[src/rtl/btn_debounce_pulse.sv]
// Push-button conditioner: per-button 2-FF synchronizer, counter debounce
// FSM, registered clean level and one-cycle press strobe.
module btn_debounce_pulse #(
    parameter int N_BTN      = 3,
    parameter int N_CNT      = 20,
    parameter int DEB_CYCLES = 1000000
) (
    input  logic             i_clk,
    input  logic             i_rst_n,
    input  logic [N_BTN-1:0] i_btn_raw,
    output logic [N_BTN-1:0] o_btn_pulse,
    output logic [N_BTN-1:0] o_btn_level
);

    typedef enum logic [1:0] {
        IDLE,
        ARM,
        HELD,
        REL
    } state_t;

    localparam logic [N_CNT-1:0] CNT_LAST = N_CNT'(DEB_CYCLES - 1);

    logic [N_BTN-1:0] sync1;
    logic [N_BTN-1:0] sync2;

    always_ff @(posedge i_clk or negedge i_rst_n) begin
        if (!i_rst_n) begin
            sync1 <= '0;
            sync2 <= '0;
        end else begin
            sync1 <= i_btn_raw;
            sync2 <= sync1;
        end
    end

    for (genvar g = 0; g < N_BTN; g++) begin : g_btn
        state_t           state;
        state_t           state_nx;
        logic [N_CNT-1:0] cnt;
        logic [N_CNT-1:0] cnt_nx;
        logic             pulse_q;
        logic             pulse_nx;
        logic             level_q;
        logic             level_nx;
        logic             s;

        assign s = sync2[g];

        always_ff @(posedge i_clk or negedge i_rst_n) begin
            if (!i_rst_n) begin
                state   <= IDLE;
                cnt     <= '0;
                pulse_q <= 1'b0;
                level_q <= 1'b0;
            end else begin
                state   <= state_nx;
                cnt     <= cnt_nx;
                pulse_q <= pulse_nx;
                level_q <= level_nx;
            end
        end

        // ARM/REL count consecutive agreeing samples; any opposite
        // sample abandons the transition and restarts from the stable state.
        always_comb begin
            state_nx = state;
            cnt_nx   = cnt;
            pulse_nx = 1'b0;
            level_nx = level_q;
            unique case (state)
                IDLE: begin
                    if (s) begin
                        state_nx = ARM;
                        cnt_nx   = '0;
                    end
                end
                ARM: begin
                    if (!s) begin
                        state_nx = IDLE;
                        cnt_nx   = '0;
                    end else if (cnt == CNT_LAST) begin
                        state_nx = HELD;
                        pulse_nx = 1'b1;
                        level_nx = 1'b1;
                    end else begin
                        cnt_nx = cnt + 1'b1;
                    end
                end
                HELD: begin
                    if (!s) begin
                        state_nx = REL;
                        cnt_nx   = '0;
                    end
                end
                REL: begin
                    if (s) begin
                        state_nx = HELD;
                        cnt_nx   = '0;
                    end else if (cnt == CNT_LAST) begin
                        state_nx = IDLE;
                        level_nx = 1'b0;
                    end else begin
                        cnt_nx = cnt + 1'b1;
                    end
                end
                default: begin
                    state_nx = IDLE;
                    cnt_nx   = '0;
                    level_nx = 1'b0;
                end
            endcase
        end

        assign o_btn_pulse[g] = pulse_q;
        assign o_btn_level[g] = level_q;
    end

endmodule

[config.mk]
export PLATFORM = ihp-sg13g2
export DESIGN_NAME = btn_debounce_pulse
export DESIGN_NICKNAME = d
export VERILOG_FILES = /design/src/rtl/btn_debounce_pulse.sv
export SDC_FILE = /design/constraint.sdc
export NUM_CORES = 1
export LEC_CHECK = 0
export BUFFER_PORTS_ARGS = -buffer_cell sg13g2_buf_2
export CORE_MARGIN = 25
export CORE_UTILIZATION = 32
export DETAILED_ROUTE_END_ITERATION = 16
export GPL_TIMING_DRIVEN = 0
export PLACE_DENSITY = 0.5
export SYNTH_ARGS = -nofsm -noshare
export SYNTH_HDL_FRONTEND = slang
export SYNTH_SLANG_ARGS = --single-unit
[constraint.sdc]
create_clock -name i_clk -period 1.1 [get_ports i_clk]
set_input_delay 0.055 -clock i_clk [delete_from_list [all_inputs] [get_ports i_clk]]
set_output_delay 0.055 -clock i_clk [all_outputs]
set_load 0.1 [all_outputs]
# Word-level counts from Yosys, hierarchy flattened
# Cells that the tools add are included.
# word_totals
register_bits	78
inputBits	5
output_inout_bits	6
word_cells	131
# op_classes
add_sub_neg	3
eq_ne	36
n_mux	63
n_reduce_logical	15
# op_table
op	count
$mux 20	15
$pmux 20 s4	3
$add 20x1->20 const B	3
$eq 20x20->1 const B	3
$mux 2	18
$ne 2x2->1 const B	18
$pmux 2 s4	3
$mux 1	21
$ne 3x3->1 const B	6
$reduce_and 5->1	3
$eq 2x2->1 const B	6
$reduce_and 4->1	3
$eq 2x1->1 const B	3
$logic_not 2->1	3
$pmux 1 s2	3
$reduce_and 2->1	3
$reduce_bool 2->1	3

# Longest topological paths before layout
# Gate-level depths: netlist (run 1).
# logic_depth
word_depth	4
depth_mapped	7
ltp_nobuf	5

# Worst setup path after synthesis (run 1)
# OpenSTA, ideal clock, no wires.
# synth_path
path_kind	reg-to-reg
from	reg g_btn[2].cnt[2]
to	reg g_btn[2].level_q
setup_ps	121
arrival_ps	1102
t_required_ps	979
setup_slack_ps	-123
path_stages_with_launch	7
n_path_buf	1
synth_period_minus_slack_ps	1223
path_cell_list	dfrbpq_1 -> and4_1 -> nand3_1 -> buf_2 -> nor4_1 -> mux2_1 -> nand2b_1
# synth_via
elab_chain_cells	3
word_cells_on_any_way	4
cone_classes	eq/ne (3); reduce/logical (1)
# synth_rtl
item	line	source
start, declared	40	logic [N_CNT-1:0] cnt;
start signal, assigned	58	cnt <= cnt_nx;
$eq 20x20->1 (*)	82, 100	
$ne 2x2->1 (no line)	-	
$reduce_and 5->1 (no line) (*)	-	
end signal, assigned	60	level_q <= level_nx;
end, declared	44	logic level_q;
# Mark *: on every way between the ends. The rest lies on a longest branch, timed or not.
# A chain may end at the register's enable or synchronous reset.

# Final worst setup path (run 1)
# layout_path
from	reg g_btn[1].cnt[0]
to	reg g_btn[1].cnt[11]
# layout_via
elab_chain_cells	4
word_cells_on_any_way	6
cone_classes	add/sub (1); eq/ne (1); mux (4)
# layout_rtl
item	line	source
start, declared	40	
start signal, assigned	58	
$add 20x1->20 / $eq 20x20->1 (equally long branches)	-	
$mux 20 (*)	82, 100	
$mux 20, on equally long branches	97, 79	
$pmux 20 s4 (*)	71	unique case (state)
# Marks and branches as above.

==> results of run 1 <==
[how the worst max path moves through the flow]
stage,endpoint,slack (ns)
2_1_floorplan,g_btn[2].cnt[19]$_DFFE_PN0P_,-0.05
3_3_place_gp,g_btn[2].pulse_q$_DFF_PN0_,-0.28
3_5_place_dp,g_btn[2].cnt[11]$_DFFE_PN0P_,-0.46
4_1_cts,g_btn[2].level_q$_DFFE_PN0P_,-0.09
5_1_grt,g_btn[2].cnt[4]$_DFFE_PN0P_,-0.18
6_report,g_btn[1].cnt[11]$_DFFE_PN0P_,-0.08
[through the flow]
stage | util [%] | instances | power (W)
after detailed placement | 34.32 | 527 | 0.004122
after floorplan | - | 487 | 0.004014
final | 45.62 | 661 | 0.007356
after global placement | 33.39 | 497 | 0.004098
after global routing | 45.62 | 661 | 0.007551
after CTS | 41.64 | 609 | 0.007313
[state kept, by name (all words and copies together) (netlist names)]
name	count
g_btn.cnt	60
g_btn.level_q	3
g_btn.pulse_q	3
g_btn.state	6
sync1	3
sync2	3
[per-layer routing]
metal,global-route usage [%],wire (um)
Metal5,0,5
Metal4,0.09445,483
Metal3,7.878,6839
Metal2,12.56,9117
[cells in the final DEF (no fill, tap or decap), drive strengths merged, types with 7 or more instances in the layout]
cell    instances
nand2          52
nor3            8
nand2b          7
and3            7
nor2b           9
a22oi           8
and2           18
nand4          24
o21ai          70
nand3          38
a21oi          26
nand3b         10
dfrbpq         78
buf           207
inv            25
nor4           13
nor2           23
[what timing repair did]
item / in CTS / in global routing
endpoints found under the setup margin: 69 / 71
hold endpoints to repair: 3 / 0
gates resized for setup: 100 / 95
hold buffers: 3 / 0
gates cloned: 0 / 0
pin swaps: 38 / 81
setup buffers: 72 / 61
[power groups by stage]
| stage | clock network (W) | logic (W) | registers, W |
|---|---|---|---|
| finish | 0.00312 | 0.000346 | 0.00389 |
| global route | 0.00328 | 0.000374 | 0.00389 |
| CTS | 0.00315 | 0.000271 | 0.00389 |
| detailed placement | 0 | 0.000206 | 0.00392 |
| global placement | 0 | 0.000178 | 0.00392 |
| floorplan | 0 | 0.000100 | 0.00391 |
[layout make-up]
cell class / instances / area share [%]
Clock inverter: 2 / 0.1024
Clock buffer: 17 / 7.051
Sequential cell: 78 / 36.66
Multi-Input combinational cell: 348 / 34.83
Timing Repair Buffer: 169 / 17.07
Buffer: 24 / 3.090
Inverter: 23 / 1.195
[kinds of logic (layout without fill, tap and decap cells)]
kind of cell | count (synthesis) | after routing | synth area share [%]
simple gates | 220 | 220 | 27.21
compound gates | 112 | 112 | 13.86
flops | 78 | 78 | 49.84
xor+xnor | 10 | 10 | 1.893
mux | 6 | 6 | 1.420
buf+inv | 61 | 235 | 5.774
==> results, run 1 <==
- The flow ran to the end, but the final reports show violations.
- The checks that failed: fanout limit, setup timing.
- Once layout is done, the placed cells without fillers occupy 10630 um^2.
- In the final layout, the multi-input gates occupy 3701 um^2.
- Sorting the synthesized cells by area gives the leading types as sg13g2_dfrbpq_1 50%, sg13g2_o21ai_1 8.3%, sg13g2_nand2_1 4.9%, sg13g2_nand3_1 4.5%, sg13g2_nand4_1 3.4%.
- The net count of the finished layout is 666.
- In this run the worst hold path is classified as in2async.
- The launching element of the worst setup path is g_btn[1].cnt[0]$_DFFE_PN0P_.
- The post-detailed-placement cell area is 7996 um^2.
- Across all layers, the routed design uses 4150 vias.
- Clock-pin slew was measured on the worst setup and hold paths at 0.03 ns.
- The vertical die dimension is 204.8 um.
- The floorplan step defined a core boundary enclosing 23300 um^2.
- At the worst endpoint, the required time is 1.26 ns.
- The fraction of power spent switching nets is 15.44%.
- The number of sinks driven by the clock tree is 78.
- The final critical delay including setup and external delays is 1.178 ns.
- By count the netlist is led by 78 x sg13g2_dfrbpq_1, 70 x sg13g2_o21ai_1, 52 x sg13g2_nand2_1.
- The total internal power is 0.006219 W.
- The vias per cell is 6.278.
- The maximum number of buffers from clock root to sink is 2.
- The worst reg2reg path startpoint is g_btn[1].cnt[0]$_DFFE_PN0P_.
- The wire length of the first global-routing pass is 24880 um.
- 11 I/O pins were placed.
- The post-route netlist has 29.65% of its cells at a drive strength greater than 1.
- After synthesis, the mean cell area works out to 15.74 um^2.
- Once detailed placement completed, the half-perimeter wirelength came to 10190 um.
- The synthesized netlist cell count is 487.
- The worst-case clock skew is 0.005462 ns.
- The max-fanout violation count is 1.
- Across the whole layout, storage elements account for 3896 um^2.
- The number of antenna violations at the first check in global routing is 0.
- The maximum VDD drop is 7.312 mV.
- Setup repair after global routing could not meet its margin everywhere.
- The count of final setup violators is 31.
- The routed wire length is 16450 um.
- The actual transition at the worst max-transition pin is 0.2588 ns.
- The largest stage delay on the critical path is 0.19 ns.
- The cell area that synthesis handed to floorplanning was 7668 um^2.
- Synthesis inferred 78 register bits.
- The worst setup slack for register-to-register paths is -0.08 ns.
- The fraction of power consumed by the clock network is 42.4%.
- The number of gates on the worst path with buffers counted is 8.
- The number of cells on the worst reg-to-reg path is 8.
- The number of nets in the synthesized netlist is 492.
- Of the synthesized area, sequential elements account for 49.84%.
- The kind of launch point of the worst setup path is a flop.
- Across all hold checks on the routed design, the worst slack comes to 0.1155 ns.
- The endpoint arrival time on the critical path is 1.34 ns.
- The family of cells with the greatest summed delay on the critical path is simple AND/OR/NAND/NOR gates.
- The sequential share of power is 52.9%.
- The fill cell instance count of the final layout is 1375.
- In this run, CTS created clock tree buffers numbering 17.
- The final-layout setup total negative slack is -1.186 ns.
- The max-slew violation count is 0.
- The count of final hold-check violations is 0.
- The floorplan die width is 204.8 um.
- Across every metal layer, demand over resource in global routing totals 5.006%.
- The repair_antennas step left the layout with diodes totalling 0.
- The dominant cell type by area after synthesis is sg13g2_dfrbpq_1.
- The floorplan has 40 rows.
- The number of optimization iterations in the first detailed-route pass is 4.
- The critical path goes through nand4_1 > buf_4 > buf_2 > buf_8 > nor3_2 > buf_1 > nand3_1 > o21ai_1.
- The number of warning messages in the yosys log is 1.
- The detailed-route wire length per cell is 24.88 um.
- For this design the total switching power over the nets is 0.001136 W.
- The number of global-route vias before repair is 3937.
- The worst-case setup slack after placement is -0.4553 ns.
- The synthesized design devotes to its leading area cell type 49.84% of total area.
- The total number of H-tree levels is 4.
- The critical path endpoint category is a flop.
- The placer's final routability congestion estimate is 0.4620.
- Setup slack on the critical path of the routed design comes to -0.07768 ns.
- Together, buffers and inverters on the worst path number 4.
- In this run the worst path has a maximum fanout of 6.
- The critical path class is reg2reg.
- The clock network latency to the later pin of the worst-skew pair is 0.29 ns.
- The number of different library cells in the post-synthesis netlist is 30.
- TritonCTS built the clock tree.
- The pin count of the biggest net entering global routing is 17.
- The number of tap instances is 0.
- In this run the remaining antenna-violating nets after routing total 0.
- The die area is 41940 um^2.
- CTS placed an instance of sg13g2_buf_8 at the clock tree root.
- The reported leakage power is 871.7 nW.
- During placement, the flow inserted port buffers numbering 10.
- The critical-path cell with the highest stage delay is sg13g2_dfrbpq_2.
- The most used flip-flop cell after synthesis is sg13g2_dfrbpq_1.
- The initial core utilization is 32.91%.
- The total overflow reported by the global router is 0.
- The worst path uses 107.1% of the clock period.
- The maximum clock frequency is 849.1 MHz.
- The area growth from synthesis to layout is 38.59%.
- In this run the critical register-to-register path is captured at g_btn[1].cnt[11]$_DFFE_PN0P_.
- Of the total power, combinational logic draws 4.7%.
- The detailed-route DRC error count is 0.
- The detailed router finished its first iteration with 282 violations.
- The power density over the cells is 692.2 nW/um^2.
- The number of maximum-capacitance constraint violations is 0.
- The most frequent cell after synthesis is sg13g2_dfrbpq_1.
- The max-slew headroom at the worst pin is 89.68%.
Note: power is estimated with default switching activity, not from simulation.
==> inputs of run 2 (changes only) <==
--- a/config.mk
+++ b/config.mk
@@ -5,12 +5,14 @@
 export SDC_FILE = /design/constraint.sdc
 export NUM_CORES = 1
 export LEC_CHECK = 0
+export ABC_AREA = 1
 export BUFFER_PORTS_ARGS = -buffer_cell sg13g2_buf_2
 export CORE_MARGIN = 25
 export CORE_UTILIZATION = 32
 export DETAILED_ROUTE_END_ITERATION = 16
 export GPL_TIMING_DRIVEN = 0
 export PLACE_DENSITY = 0.5
+export SETUP_SLACK_MARGIN = 0.2
 export SYNTH_ARGS = -nofsm -noshare
 export SYNTH_HDL_FRONTEND = slang
 export SYNTH_SLANG_ARGS = --single-unit
==> results, run 2 <==
- The count of final hold-check violations is 0.
- The cell that appears most often on the critical path is sg13g2_buf_1.
- The largest registers in the layout are g_btn.cnt x60, g_btn.state x6.
- The tool flagged a number of max-cap violations equal to 0.
- Walking the worst path, the cells encountered are nand2_2 > buf_1 > buf_1 > buf_1 > buf_1 > buf_1 > buf_1 > buf_1 > buf_1 > buf_1 > buf_2 > buf_1 > buf_1 > buf_1 > buf_1 > buf_1 > buf_1 > buf_2 > o21ai_1 > a22oi_1 > nand2_1.
- The vias per cell is 5.581.
- The total overflow reported by the global router is 0.
- In this run the critical register-to-register path is launched from g_btn[1].cnt[0]$_DFFE_PN0P_.
- The mean cell area of the mapped netlist is 14.98 um^2.
- The critical path data required time is 1.27 ns.
- For this design, the sink count on the clock tree is 78.
- The startpoint identified for the worst hold timing path is sync1[0]$_DFF_PN0_.
- The maximum VDD drop is 14.96 mV.
- In the routed design, unresolved DRC markers number 0.
- The number of global-route vias before repair was 3831.
- The kind of path behind the tightest hold check is reg2reg.
- The detailed placement HPWL is 8608 um.
- The repair_antennas step left the layout with diodes totalling 0.
- After the flow finishes, the layout carries non-filler instances totaling 694.
- The CTS tree is done.
- The number of different library cells in the post-synthesis netlist is 21.
- The Metal2 routed wirelength after detailed routing is 8106 um.
- The die area is 39450 um^2.
- The wire length on Metal3 is 6205 um.
- The most frequent cell after synthesis is sg13g2_nand2_1.
- The routed wire length is 14790 um.
- Tracing the worst setup path back leads to its startpoint at g_btn[1].cnt[0]$_DFFE_PN0P_.
- At the end of the flow, the number of nets in the layout was 686.
- After filler insertion, the fill cell instance count of the layout stands at 1256.
- The floorplan die width is 198.6 um.
- The worst path in the final design needs a cycle of 1.691 ns, including I/O delays and setup.
- The number of I/O port buffers is 10.
- The mapped cell area is 7069 um^2.
- The first TritonRoute pass finished after 4 iterations.
- Broken down by cell family, the worst path's largest delay share belongs to buffers and inverters.
- The portion of synthesized cell area occupied by the leading cell type is 54.06%.
- In the synthesized netlist the dominant register cell turns out to be sg13g2_dfrbpq_1.
- The clock arrives with 0.006556 ns of skew.
- The total Metal4 wirelength after detailed routing is 477 um.
- The maximum number of buffers from clock root to sink is 2.
- Of the synthesized area, sequential elements account for 54.06%.
- The critical path class is reg2reg.
- The max-slew violation count came to 0.
- In the layout the commonest cells are 151 x sg13g2_buf_1, 63 x sg13g2_dfrbpq_1, 59 x sg13g2_inv_1.
- The maximum fanout along the worst path is 2.
- The largest single stage delay on the critical path is 0.19 ns.
- The run finished, with violations left.
- Global routing used 4.964% of the available tracks.
- The count of final setup violators is 69.
- The max-fanout violation count is 1.
- The number of antenna violations at the first check in global routing is 0.
- The final reports fail on fanout limit, setup timing.
- The wire length of the first global-routing pass is 23050 um.
- The synthesized design contains 78 register bits.
- The actual transition at the worst max-transition pin is 0.2675 ns.
- The initial core utilization is 33.29%.
- The post-route netlist has 31.99% of its cells at a drive strength greater than 1.
- In this run the power density over the cells is 760.9 nW/um^2.
- The largest individual stage delay along the critical path comes from the cell sg13g2_dfrbpq_2.
- The final worst slack is -0.5914 ns.
- The kind of launch point of the worst setup path is a flop.
- The number of buffers and inverters on the critical path is 17.
- During tapcell insertion the tool placed 0 well taps.
- The number of DRC violations after detailed-routing iteration 0 is 219.
- The tree is rooted in a sg13g2_buf_8.
- The synthesis-to-layout area growth is 42.12%.
- The endpoint arrival time on the critical path is 1.87 ns.
- In this run the remaining antenna-violating nets after routing total 0.
- The detailed-route wire length per cell is 21.31 um.
- The number of top-level design ports is 11.
- The total number of H-tree levels is 4.
- The library cell used most frequently in the layout, excluding fill and tap cells, is sg13g2_buf_1.
- Timing would allow up to 591.2 MHz.
- In the synthesized netlist, the cells that appear most often are 90 x sg13g2_nand2_1, 84 x sg13g2_inv_1, 78 x sg13g2_dfrbpq_1.
- The share of the clock period used by the worst path is 153.8%.
- The dominant cell type by area after synthesis is sg13g2_dfrbpq_1.
- Ranked by flip-flop count, first place goes to g_btn.cnt.
- Setup repair after global routing could not meet its margin everywhere.
- For the worst-skew pair, the clock arrives at the later sink with an insertion delay of 0.29 ns.
- The CTS clock-pin slew for the worst setup and hold paths is 0.03 ns.
- The post-detailed-placement cell area is 7497 um^2.
- The number of nets in the synthesized netlist is 477.
- The register with the most flip-flops in the layout has 60 of them.
- The area inside the core boundary is 21240 um^2.
- The final non-filler cell area is 10050 um^2.
- The post-route total power is 0.007644 W.
- The placer's final routability congestion estimate is 0.4577.
- Summed over all cells, the static leakage comes to 765.5 nW.
- In the post-synthesis netlist, the biggest area contributors are sg13g2_dfrbpq_1 54%, sg13g2_nand2_1 9.2%, sg13g2_inv_1 6.5%, sg13g2_o21ai_1 6.2%, sg13g2_nand3_1 3.5%.
- The final route contains 3873 vias.
- The row count is 38.
- The critical path endpoint category is a flop.
- Measured against its own limit, the worst slew margin works out to 89.33%.
- The cell count after synthesis came out at 472.
- The post-placement cell count is 503.
- The number of buffers created by CTS is 17.
- Measured along the y axis, the die boundary spans 198.6 um.
- The number of warning messages in the yosys log is 1.
- The pin count of the biggest net entering global routing is 17.
[run 2: cell types whose count changed in the layout (fill, tap and decap cells not counted), moves of 16 or more]
cell             delta
sg13g2_buf_8       -18
sg13g2_buf_1       +37
sg13g2_inv_1       +35
sg13g2_dfrbpq_1    +26
sg13g2_o21ai_1     -22
sg13g2_nor2_2      +16
sg13g2_dfrbpq_2    -26
sg13g2_nand2_2     +41
sg13g2_inv_2       +19
[run 2: kinds of logic (layout without fill, tap and decap cells)]
group	count (synthesis)	after routing	share of synthesized area, %
DFF	78	78	54.06
and+or+nand+nor	202	202	24.59
buffers and inverters	96	318	7.701
AOI/OAI and AO/OA	86	86	11.60
xor gates and xnor gates	10	10	2.054
[run 2: final cells by class]
cell class                      count  area (um^2)  share of cell area (%)
Sequential cell                    78         3848                   38.31
Multi-Input combinational cell    298         3070                   30.56
Timing Repair Buffer              190         1637                   16.29
Clock buffer                       30        843.7                   8.398
Inverter                           84        531.6                   5.292
Buffer                             12        105.2                   1.048
Clock inverter                      2        10.89                  0.1084
[run 2: where the power goes]
part	internal [W]	switching (W)	total, W
clock	0.00231	0.000990	0.00330
sequential	0.00394	0.0000283	0.00397
combinational	0.000157	0.000214	0.000371
total	0.00641	0.00123	0.00764
[run 2: final timing paths]
path / cells after the start / slack, ns / endpoint
max in group asynchronous: 4 / 0.44 / g_btn[0].cnt[16]$_DFFE_PN0P_
hold / removal: 0 / 0.19 / sync2[0]$_DFF_PN0_
setup / recovery: 21 / -0.59 / g_btn[1].cnt[3]$_DFFE_PN0P_
min in group asynchronous: 3 / 0.31 / g_btn[1].cnt[18]$_DFFE_PN0P_
hold reg to reg: 0 / 0.19 / sync2[0]$_DFF_PN0_
setup reg to reg: 21 / -0.59 / g_btn[1].cnt[3]$_DFFE_PN0P_
[run 2: per-stage QoR]
stage	setup WS (ns)	TNS (ns)	hold slack [ns]	util (%)
floorplan	-0.5321	-9.056	0.08723	-
global placement	-0.8544	-35.77	0.1474	34.59
detailed placement	-0.9026	-22.44	0.1467	35.30
CTS	-0.5714	-19.60	0.1922	45.22
global route	-0.7120	-30.30	0.1919	47.31
finish	-0.5914	-21.80	0.1916	47.31
[run 2: routing by layer]
layer / up-vias / share of wire [%] / track usage [%]
Metal5: - / 0 / 0
Metal4: 0 / 3.2 / 0.09011
Metal3: 84 / 42 / 8.020
Metal2: 1731 / 55 / 12.20
Metal1: 2058 / - / -
[run 2: repair_timing]
action	CTS	global route
hold buffers	3	0
pin swaps	54	41
endpoints found under the setup margin	72	72
gates resized for setup	83	60
hold endpoints to repair	3	0
setup buffers	123	33
==> inputs of run 3 (changes only) <==
--- a/config.mk
+++ b/config.mk
@@ -7,11 +7,9 @@
 export LEC_CHECK = 0
 export ABC_AREA = 1
 export BUFFER_PORTS_ARGS = -buffer_cell sg13g2_buf_2
-export CORE_MARGIN = 25
 export CORE_UTILIZATION = 32
 export DETAILED_ROUTE_END_ITERATION = 16
 export GPL_TIMING_DRIVEN = 0
-export PLACE_DENSITY = 0.5
 export SETUP_SLACK_MARGIN = 0.2
 export SYNTH_ARGS = -nofsm -noshare
 export SYNTH_HDL_FRONTEND = slang
==> results, run 3 (synthesis results as in run 2) <==
- OpenSTA, run right after detailed placement, puts the worst setup slack at -0.8967 ns.
- The max-fanout violation count is 1.
- The congestion estimate from routability-driven global placement came to 0.4545.
- The clock arrives with 0.01035 ns of skew.
- The highest routing layer actually used is Metal5.
- Summing all multi-input logic gate instances after layout gives 3070 um^2.
- Across the run, the number of max-cap violations was 0.
- In this run the vertical extent of the chip is 183.6 um.
- The number of global-route vias before repair is 3940.
- The number of buffers created by CTS is 17.
- After layout, the design draws a total of 0.007590 W.
- The critical path is of the reg2reg type.
- The count of final setup violators is 72.
- The net total in the final layout is 693.
- For this design the static power due to leakage is 773.7 nW.
- The max-slew headroom at the worst pin is 90.12%.
- The count of non-filler cells in the finished layout is 699.
- Hold timing on the final database bottoms out at a slack of 0.08022 ns.
- The largest registers in the layout are g_btn.cnt x60, g_btn.state x6.
- After legalization and detailed placement, the total HPWL measured 8238 um.
- The maximum number of buffers from clock root to sink is 2.
- In this design, the largest share of critical-path delay is due to buffers and inverters.
- The total global-route track usage is 5.884%.
- The clock tree synthesis step divided the H-tree into 4 levels.
- The maximum clock frequency is 554.4 MHz.
- The register name with the most flops is g_btn.cnt.
- In the layout the commonest cells are 163 x sg13g2_buf_1, 64 x sg13g2_dfrbpq_1, 61 x sg13g2_inv_1.
- The final critical delay including setup and external delays is 1.804 ns.
- In this run the horizontal extent of the chip is 183.6 um.
- In this run the cell area measured after placement is 7490 um^2.
- The largest single stage delay on the critical path is 0.19 ns.
- By instance count, the cell type seen most on the critical path is sg13g2_buf_1.
- The critical path endpoint category is a flop.
- The critical path contains buffers and inverters numbering 11 combined.
- Across the placement rows, the number of tap cells is 0.
- For this configuration, the core starts out at a cell density of 33.18%.
- The number of vias after detailed routing is 4124.
- The first global-routing pass estimated 23360 um of wire.
- The number of DRC violations after detailed-routing iteration 0 is 307.
- The number of antenna violations at the first check in global routing came to 0.
- The tree is rooted in a sg13g2_buf_8.
- The final non-filler cell area is 10060 um^2.
- The die covers 33720 um^2.
- Dividing total power by cell area gives a power density of 754.1 nW/um^2.
- The number of top-level design ports is 11.
- The library cell used most frequently in the layout, excluding fill and tap cells, is sg13g2_buf_1.
- Using the TritonRoute via totals, the vias-per-cell ratio works out to 5.900.
- In the finished design, the share of the clock period the worst path needs comes to 164.0%.
- The count of final hold-check violations is 0.
- The kind of path behind the tightest hold check is in2async.
- The number of flip-flops under the largest register name is 60.
- The detailed-route wire length per cell is 21.58 um.
- Summing all flip-flop and latch instances after layout gives 3847 um^2.
- The critical path goes through nand2_2 > buf_2 > nor3_2 > buf_1 > buf_1 > buf_1 > buf_1 > buf_1 > buf_1 > buf_1 > buf_1 > buf_2 > nand2_2 > nor2_2 > nor2b_2 > nand2_2 > buf_8 > nand2_1.
- Detailed routing placed a total of 1131 um of wire on Metal4.
- For the pin with the worst max-slew slack, the measured transition is 0.2476 ns.
- In this run the remaining antenna-violating nets after routing total 0.
- The worst setup slack for register-to-register paths is -0.70 ns.
- Clock tree synthesis found a total of 78 sinks.
- The number of I/O port buffers is 10.
- The CTS clock-pin slew for the worst setup and hold paths is 0.03 ns.
- The maximum VDD drop is 27.09 mV.
- From synthesis to final layout, the design area changed by 42.38%.
- The fill cell instance count of the final layout is 1219.
- The checks that failed: fanout limit, setup timing.
- The flow ran to the end, but the final reports show violations.
- The max-slew violation count was 0.
- Data on the critical path arrives at its endpoint at 1.97 ns.
- The critical path data required time is 1.27 ns.
- The worst register-to-register path has a depth of 18.
- The CTS tree is done.
- The detailed-route DRC error count is 0.
- The clock network latency to the later pin of the worst-skew pair is 0.30 ns.
- The critical-path cell with the highest stage delay is sg13g2_dfrbpq_2.
- The routed wire length is 15080 um.
- Setup repair after global routing could not meet its margin everywhere.
- The Metal2 routed wirelength after detailed routing is 8147 um.
- Counting tap cells, the placed design contains a total of 502 instances.
- The pre-antenna-repair detailed-routing pass consisted of 5 iterations.
- The share of final-layout standard cells stronger than drive strength 1 is 30.47%.
- The row count is 38.
- In this run the critical register-to-register path is captured at g_btn[1].cnt[3]$_DFFE_PN0P_.
- Wire segments on Metal3 add up to 5775 um in the final route.
- The worst setup path is launched from a flop.
- The total overflow reported by the global router is 0.
- The final worst slack is -0.7038 ns.
- After floorplanning, the core was sized to cover 21300 um^2.
- Entering global routing, the biggest net connects 17 pins.
- The count of inserted antenna diode cells is 0.
- The worst reg2reg path startpoint is g_btn[1].cnt[0]$_DFFE_PN0P_.
- The maximum fanout along the worst path is 4.
## run 3: cell count changes in the layout (fill, tap and decap cells not counted), sizes merged
cell / previous run / this run
buf: 229 / 234
## run 3: timing repair
| item | in CTS | in global routing |
|---|---|---|
| hold buffers | 3 | 0 |
| pin swaps | 56 | 42 |
| setup buffers | 129 | 35 |
| hold endpoints to repair | 3 | 0 |
| resized for setup | 63 | 65 |
| cloned | 0 | 0 |
| setup endpoints to repair | 72 | 72 |
## run 3: metal layers
layer	vias to the layer above	GRT usage [%]
Metal5	-	0
Metal4	2	0.4250
Metal3	189	8.423
Metal2	1858	15.51
Metal1	2075	-
## run 3: worst max path at each step
stage | start | to | slack (ns) | cells after the start
after floorplan | g_btn[1].cnt[0]$_DFFE_PN0P_ | g_btn[1].cnt[19]$_DFFE_PN0P_ | -0.53 | 11
after global placement | g_btn[1].cnt[0]$_DFFE_PN0P_ | g_btn[1].cnt[19]$_DFFE_PN0P_ | -0.81 | 11
after CTS | g_btn[0].cnt[0]$_DFFE_PN0P_ | g_btn[0].cnt[18]$_DFFE_PN0P_ | -0.59 | 10
after detailed placement | g_btn[1].cnt[0]$_DFFE_PN0P_ | g_btn[1].cnt[19]$_DFFE_PN0P_ | -0.90 | 11
final | g_btn[1].cnt[0]$_DFFE_PN0P_ | g_btn[1].cnt[3]$_DFFE_PN0P_ | -0.70 | 18
after global routing | g_btn[1].cnt[1]$_DFFE_PN0P_ | g_btn[1].cnt[3]$_DFFE_PN0P_ | -0.82 | 18
## run 3: area by class of cell
class,count,area share (%)
Sequential cell,78,38.22
Clock buffer,28,8.239
Clock inverter,2,0.1082
Buffer,12,1.028
Inverter,84,5.066
Timing Repair Buffer,197,16.84
Multi-Input combinational cell,298,30.50
## run 3: metrics by stage
step	setup TNS [ns]	utilization (%)
finish	-28.43	47.24
CTS	-22.75	44.76
global placement	-31.33	34.47
global route	-35.76	47.24
floorplan	-9.056	-
detailed placement	-20.96	35.16
## run 3: power breakdown
group,internal (W),total [W],switching (W)
clock,0.00229,0.00324,0.000945
combinational,0.000153,0.000376,0.000223
sequential,0.00394,0.00398,0.0000325
